### src/rtl/write_data_resp_slave.sv
// Write-only AXI-Lite style slave: independent AW/W capture, register-file update, buffered B response.
// Build macro WRITE_PROT_CHECK_EN rejects unprivileged (AWPROT[0]==0) writes to register 0.
module write_data_resp_slave #(
  parameter int          NUM_REGS  = 8,
  parameter logic [31:0] BASE_ADDR = 32'h0000_0000
) (
  input  logic        ACLK,
  input  logic        ARESETn,
  input  logic        AWVALID,
  output logic        AWREADY,
  input  logic [31:0] AWADDR,
  input  logic [2:0]  AWPROT,
  input  logic        WVALID,
  output logic        WREADY,
  input  logic [31:0] WDATA,
  input  logic [3:0]  WSTRB,
  output logic        BVALID,
  input  logic        BREADY,
  output logic [1:0]  BRESP,
  input  logic [3:0]  rd_idx,
  output logic [31:0] rd_data
);

  localparam int          IDX_W      = (NUM_REGS > 1) ? $clog2(NUM_REGS) : 1;
  localparam logic [31:0] SPAN       = 32'(4 * NUM_REGS);
  localparam logic [4:0]  NUM_REGS_L = 5'(NUM_REGS);

  typedef enum logic [2:0] {
    IDLE      = 3'd0,
    HAVE_ADDR = 3'd1,
    HAVE_DATA = 3'd2,
    WRITE     = 3'd3,
    RESP      = 3'd4
  } state_t;

  state_t      state_r;
  logic        awready_r;
  logic        wready_r;
  logic        bvalid_r;
  logic [1:0]  bresp_r;
  logic [31:0] addr_r;
  logic [2:0]  prot_r;
  logic [31:0] data_r;
  logic [3:0]  strb_r;
  logic [31:0] regs_r [NUM_REGS];

  logic             aw_hs_s;
  logic             w_hs_s;
  logic [31:0]      offset_s;
  logic [IDX_W-1:0] idx_s;
  logic             access_ok_s;
  logic             unused_s;

  // Handshake detection and decode of the latched address (modulo-2^32 offset).
  always_comb begin
    aw_hs_s  = AWVALID & awready_r;
    w_hs_s   = WVALID & wready_r;
    offset_s = addr_r - BASE_ADDR;
    idx_s    = offset_s[IDX_W+1:2];
`ifdef WRITE_PROT_CHECK_EN
    access_ok_s = (offset_s < SPAN) && (offset_s[1:0] == 2'b00) &&
                  !((offset_s[31:2] == 30'd0) && (prot_r[0] == 1'b0));
`else
    access_ok_s = (offset_s < SPAN) && (offset_s[1:0] == 2'b00);
`endif
    unused_s = ^prot_r;
  end

  // Transaction FSM; ready/response outputs are registered from the next state.
  always_ff @(posedge ACLK) begin
    if (!ARESETn) begin
      state_r   <= IDLE;
      awready_r <= 1'b0;
      wready_r  <= 1'b0;
      bvalid_r  <= 1'b0;
      bresp_r   <= 2'b00;
      addr_r    <= 32'h0000_0000;
      prot_r    <= 3'b000;
      data_r    <= 32'h0000_0000;
      strb_r    <= 4'b0000;
    end else begin
      if (aw_hs_s) begin
        addr_r <= AWADDR;
        prot_r <= AWPROT;
      end
      if (w_hs_s) begin
        data_r <= WDATA;
        strb_r <= WSTRB;
      end
      case (state_r)
        IDLE: begin
          if (aw_hs_s && w_hs_s) begin
            state_r   <= WRITE;
            awready_r <= 1'b0;
            wready_r  <= 1'b0;
          end else if (aw_hs_s) begin
            state_r   <= HAVE_ADDR;
            awready_r <= 1'b0;
            wready_r  <= 1'b1;
          end else if (w_hs_s) begin
            state_r   <= HAVE_DATA;
            awready_r <= 1'b1;
            wready_r  <= 1'b0;
          end else begin
            // Also raises both readies in the first cycle after reset release.
            awready_r <= 1'b1;
            wready_r  <= 1'b1;
          end
        end
        HAVE_ADDR: begin
          if (w_hs_s) begin
            state_r  <= WRITE;
            wready_r <= 1'b0;
          end
        end
        HAVE_DATA: begin
          if (aw_hs_s) begin
            state_r   <= WRITE;
            awready_r <= 1'b0;
          end
        end
        WRITE: begin
          state_r  <= RESP;
          bvalid_r <= 1'b1;
          bresp_r  <= access_ok_s ? 2'b00 : 2'b10;
        end
        RESP: begin
          if (BREADY) begin
            state_r   <= IDLE;
            bvalid_r  <= 1'b0;
            bresp_r   <= 2'b00;
            awready_r <= 1'b1;
            wready_r  <= 1'b1;
          end
        end
        default: begin
          state_r   <= IDLE;
          awready_r <= 1'b0;
          wready_r  <= 1'b0;
          bvalid_r  <= 1'b0;
          bresp_r   <= 2'b00;
        end
      endcase
    end
  end

  // Register file: byte-lane update at the end of a valid WRITE cycle.
  always_ff @(posedge ACLK) begin
    if (!ARESETn) begin
      for (int i = 0; i < NUM_REGS; i++) begin
        regs_r[i] <= 32'h0000_0000;
      end
    end else if ((state_r == WRITE) && access_ok_s) begin
      for (int b = 0; b < 4; b++) begin
        if (strb_r[b]) begin
          regs_r[idx_s][8*b +: 8] <= data_r[8*b +: 8];
        end
      end
    end
  end

  // Combinational readback; out-of-range indices read as zero.
  always_comb begin
    if ({1'b0, rd_idx} < NUM_REGS_L) begin
      rd_data = regs_r[rd_idx[IDX_W-1:0]];
    end else begin
      rd_data = 32'h0000_0000;
    end
  end

  assign AWREADY = awready_r;
  assign WREADY  = wready_r;
  assign BVALID  = bvalid_r;
  assign BRESP   = bresp_r;

endmodule

### config.mk
export PLATFORM = asap7
export DESIGN_NAME = write_data_resp_slave
export DESIGN_NICKNAME = d
export VERILOG_FILES = /design/src/rtl/write_data_resp_slave.sv
export SDC_FILE = /design/constraint.sdc
export NUM_CORES = 1
export LEC_CHECK = 0
export ABC_AREA = 1
export BUFFER_PORTS_ARGS = -buffer_cell BUFx2_ASAP7_75t_R
export CORE_MARGIN = 1
export CORE_UTILIZATION = 65
export CORNER = TC
export CTS_BUF_LIST = BUFx4_ASAP7_75t_R BUFx8_ASAP7_75t_R
export DETAILED_ROUTE_END_ITERATION = 10
export PLACE_DENSITY_LB_ADDON = 0.05
export SLEW_MARGIN = 5
export SYNTH_ARGS = -nofsm -noshare
export SYNTH_HDL_FRONTEND = slang
export SYNTH_SLANG_ARGS = --single-unit
export TNS_END_PERCENT = 1
### constraint.sdc
# times in ps, capacitances in fF
create_clock -name ACLK -period 854 [get_ports ACLK]
set_clock_uncertainty 15 [all_clocks]
set_input_delay 128.1 -clock ACLK [delete_from_list [all_inputs] [get_ports ACLK]]
set_output_delay 128.1 -clock ACLK [all_outputs]
set_load 5 [all_outputs]
# Word level (Yosys, flattened, before mapping)
# Memories as Yosys holds them, arrays and structs flattened.
# Index checks and enable logic that the tools add are counted.
# totals
reg_bits,76
ram_bits,256
out_inout_bits,37
word_cells,80
n_memories,1
# mem_list
memory,depth,word_bits,rd,rd_ports_with_merged_regs,write_ports,line_no,rtl
regs_r,8,32,1,0,8,45,logic [31:0] regs_r [NUM_REGS];
# classes
n_lt_le_gt_ge,2
n_eq_ne,8
n_mux,43
bitwise,5
n_reduce_logical,13
# ops
operator,count
2-to-1 mux 32 bit,2
< comparator 32 x 6 -> 1 bit (second input constant),1
OR reduction 32 bit,1
2-to-1 mux 1 bit,26
2-to-1 mux 3 bit,7
case mux 3 bit (5 select lines),1
case mux 1 bit (4 select lines),2
== test 3 x 2 -> 1 bit (second input constant),2
inequality test 2 bit (second input constant),3
case mux 2 bit (3 select lines),1
AND reduction 3 bit,2
< comparator 4 bit (second input constant),1
2-to-1 mux 2 bit,2
2-to-1 mux 4 bit,1
inequality test 4 bit (second input constant),1
AND reduction 4 bit,1
OR reduction 2 bit,2
== test 3 x 1 -> 1 bit (second input constant),1
== test 3 bit (second input constant),1
logical AND 1 bit,3
logical NOT 3 bit,1
NOT 1 bit,3
case mux 1 bit (3 select lines),1
OR reduction 3 bit,1
3 further kinds,4

# Longest topological paths before layout
# logic_depth
word_depth,8
depth_mapped,9
depth_no_buf,9

# Worst setup path after synthesis
# OpenSTA, ideal clock, no wires.
# synth_path
path_kind,input port to output port
startpoint,input rd_idx[0]
endpoint,output rd_data[10]
t_arrival_ps,289.9
setup_slack_ps,421.0
stages,7
n_path_buf,2
cell_sequence,INVx1 -> BUFx2 -> BUFx2 -> AO21x1 -> AO21x1 -> AO21x1 -> AOI21x1
# synth_between
elab_chain_len,2
elab_cells_between_ends,3
cone_classes,1 x order compare; 1 x mux; 1 x memory
# synth_rtl
item,line_no,rtl
from (decl),20,"input logic [3:0] rd_idx,"
memory (8 x 32 bit) or < comparator 4 bit (tied branches),-,
2-to-1 mux 32 bit *,164,"if ({1'b0, rd_idx} < NUM_REGS_L) begin"
to (decl),21,output logic [31:0] rd_data
# Mark *: on every way between the ends. The rest lies on a longest branch, timed or not.

# Final worst setup path
# layout_path
startpoint,input rd_idx[2]
endpoint,output rd_data[27]
# The elaborated chain is that of the path after synthesis.

==> reports/metrics.cfg <==
[critical_path]
path_buf_inv=4
r2r_cells=9
crit_family=buffers and inverters
cp.arrival_ps=471
worstSetupStartpointType=primary input
reg2reg_slack_ps=419
critical_path_class=in2out
crit_top_cell=BUFx2
crit_path_top_delay_cell=INVx1
cp_data_required_time_ps=711
path_max_fanout=33
slowest_delay_ps=104
timing.rr.end=regs_r[2][24]
r2r-start=addr_r[21]
cp_cell_sequence=BUFx2, INVx1, BUFx3, AO21x1, AOI21x1, BUFx2
endpoint_kind=primary output

[clocking]
cts-root-buf=BUFx4
cts_hold_buf=0
cts_resized=0
tritoncts=done
cts_setup_buffers=0
cts_max_level=2
cts.sinks=331
insertion_delay_ps=101
cts_inserted_buffers=41
cts.reportedPaths.clkPinSlew_ps=15
cts_buffer_depth=3

[hold_path]
holdPathEnd=data_r[25]
hold_start=WDATA[25]
whs_path_depth=2
hold_path_class=in2reg

[floorplan]
die_w_um=21.7
core_um2=381
die_h_um=21.7
rows=72
dieArea_um2=469
num_io_pins=117
start_util=0.659

[finish]
layout.cells.non_filler=1877
layout-drive-gt1-share=0.229
nets=1784
area_growth_pct=2.35
antenna_cells=0

[route]
num_vias=16000
wl_mm=5.04
drt_pass1_iterations=4
drtAntennaViolNets=0
wl_per_cell_um=2.69
via_per_inst=8.51
drtIter0Drc=356
drc=0

[yosys]
syn-num-nets=1740
synth-seq-cells=331
netlist_area_um2=251
ys_types=29
synthCells=1660
synth_top_area_share=0.384
yosysSeqAreaShare=0.384
syn_area_per_cell_um2=0.151
synthTopCellsByArea=DFFHQNx1 (38%), NAND3x1 (16%), OAI21x1 (13%)
yosysTopAreaCell=DFFHQNx1
yosysWarnings=1

[job]
maxCapViolations=0

[power_and_ir_drop]
p_per_area_nw_per_um2=4660
seqPwrFrac=0.438
switching_share=0.316
internal_power_uw=819
pwr-share-clk=0.323
combinationalPowerShare=0.240
p_leak_uw=0.218
switchingPower_uw=378
ir_worst_vdd_v=0.00197

[timing]
setup_violations=0
slew-limit-headroom=0.109
finalCriticalPeriod_ps=614
finalSetupTns_ps=0
holdWs_ps=35.1
worst_slew_pin_slew_ps=285
hold_violations=0
maxSlewViolCount=0
period_share=0.719
rsz0062_at_grt=false
max_clock_freq_mhz=1630

[global_route]
grt_overflow_total=0
grt_usage=0.131
grt_max_degree=127
grt_pass1_vias=14500
grt_pass1_wl_mm=7.77

[place]
dp.cells=1805
gp_congestion=0.554
post-dp-hpwl_mm=3.07
port_buffers=112

[run_status]
status=finished clean

-- how the worst max path moves through the flow --
| stage | startpoint | end | slack (ps) | cells past startpoint |
|---|---|---|---|---|
| floorplan | rd_idx[0] | rd_data[10] | 421 | 7 |
| global placement | rd_idx[2] | rd_data[29] | 242 | 6 |
| detailed placement | rd_idx[2] | rd_data[29] | 243 | 6 |
| CTS | rd_idx[2] | rd_data[29] | 244 | 6 |
| global route | rd_idx[2] | rd_data[29] | 229 | 6 |
| finish | rd_idx[2] | rd_data[27] | 240 | 6 |
-- layout make-up --
class                           count  area (µm²)
Sequential cell                   331        96.5
Clock buffer                       66        10.0
Tie cell                            1      0.0437
Clock inverter                      6       0.394
Inverter                           67        3.62
Fill cell                        2038         124
Tap cell                          144        4.20
Multi-Input combinational cell   1128         132
Timing Repair Buffer              134        10.5
-- sequential cells by signal (all words and copies together) (netlist names) --
| register | cells |
|---|---|
| AWREADY | 1 |
| BRESP | 1 |
| BVALID | 1 |
| WREADY | 1 |
| addr_r | 32 |
| data_r | 32 |
| regs_r | 256 |
| state_r | 3 |
| strb_r | 4 |
-- metal layers --
layer | GRT usage | up-vias | wire (µm)
M7 | 0 | - | 0
M2 | 0.321 | 8972 | 1930
M6 | 0 | 0 | 0
M1 | - | 5964 | -
M3 | 0.265 | 925 | 2470
M4 | 0.0286 | 121 | 524
M5 | 0.0233 | 0 | 120
-- placed cells by master (no fill, tap or decap), types with 22 or more instances in the layout --
cell	count
AO21x1	327
AOI21x1	37
BUFx2	110
BUFx8	45
DFFHQNx1	331
INVx1	26
INVx2	41
NAND2x1	44
NAND2x2	22
NAND3x1	256
OA211x2	34
OA21x2	78
OAI21x1	288
-- cell families after synthesis --
family          synth area share
other cells             0.000174
flops                      0.384
simple gates               0.212
compound gates             0.312
buf+inv                   0.0910
-- metrics by stage --
stage               setup WS [ps]  area [µm²]   util  power (µW)
floorplan                     421         251      -         808
global placement              242         247  0.647         823
detailed placement            243         247  0.647         825
CTS                           244         257  0.675        1200
global route                  229         257  0.675        1230
finish                        240         257  0.675        1200
-- cell usage after synthesis (all sizes together) --
library cell,n
NAND2,66
AOI21,37
INV,67
BUF,133
OAI21,288
NOR2,21
AND4,1
NAND3,256
AND2,2
OA211,34
AND3,9
TIELO,1
OR4,1
OR3,3
NOR3,5
AO21,327
DFFHQN,331
OA21,78
-- power groups by stage --
stage	Sequential [µW]	Clock (µW)	Combinational [µW]
detailed placement	539	0	286
global placement	538	0	284
global route	524	403	298
CTS	524	388	287
floorplan	537	0	271
finish	524	386	287
(Power assumes the default switching activity.)
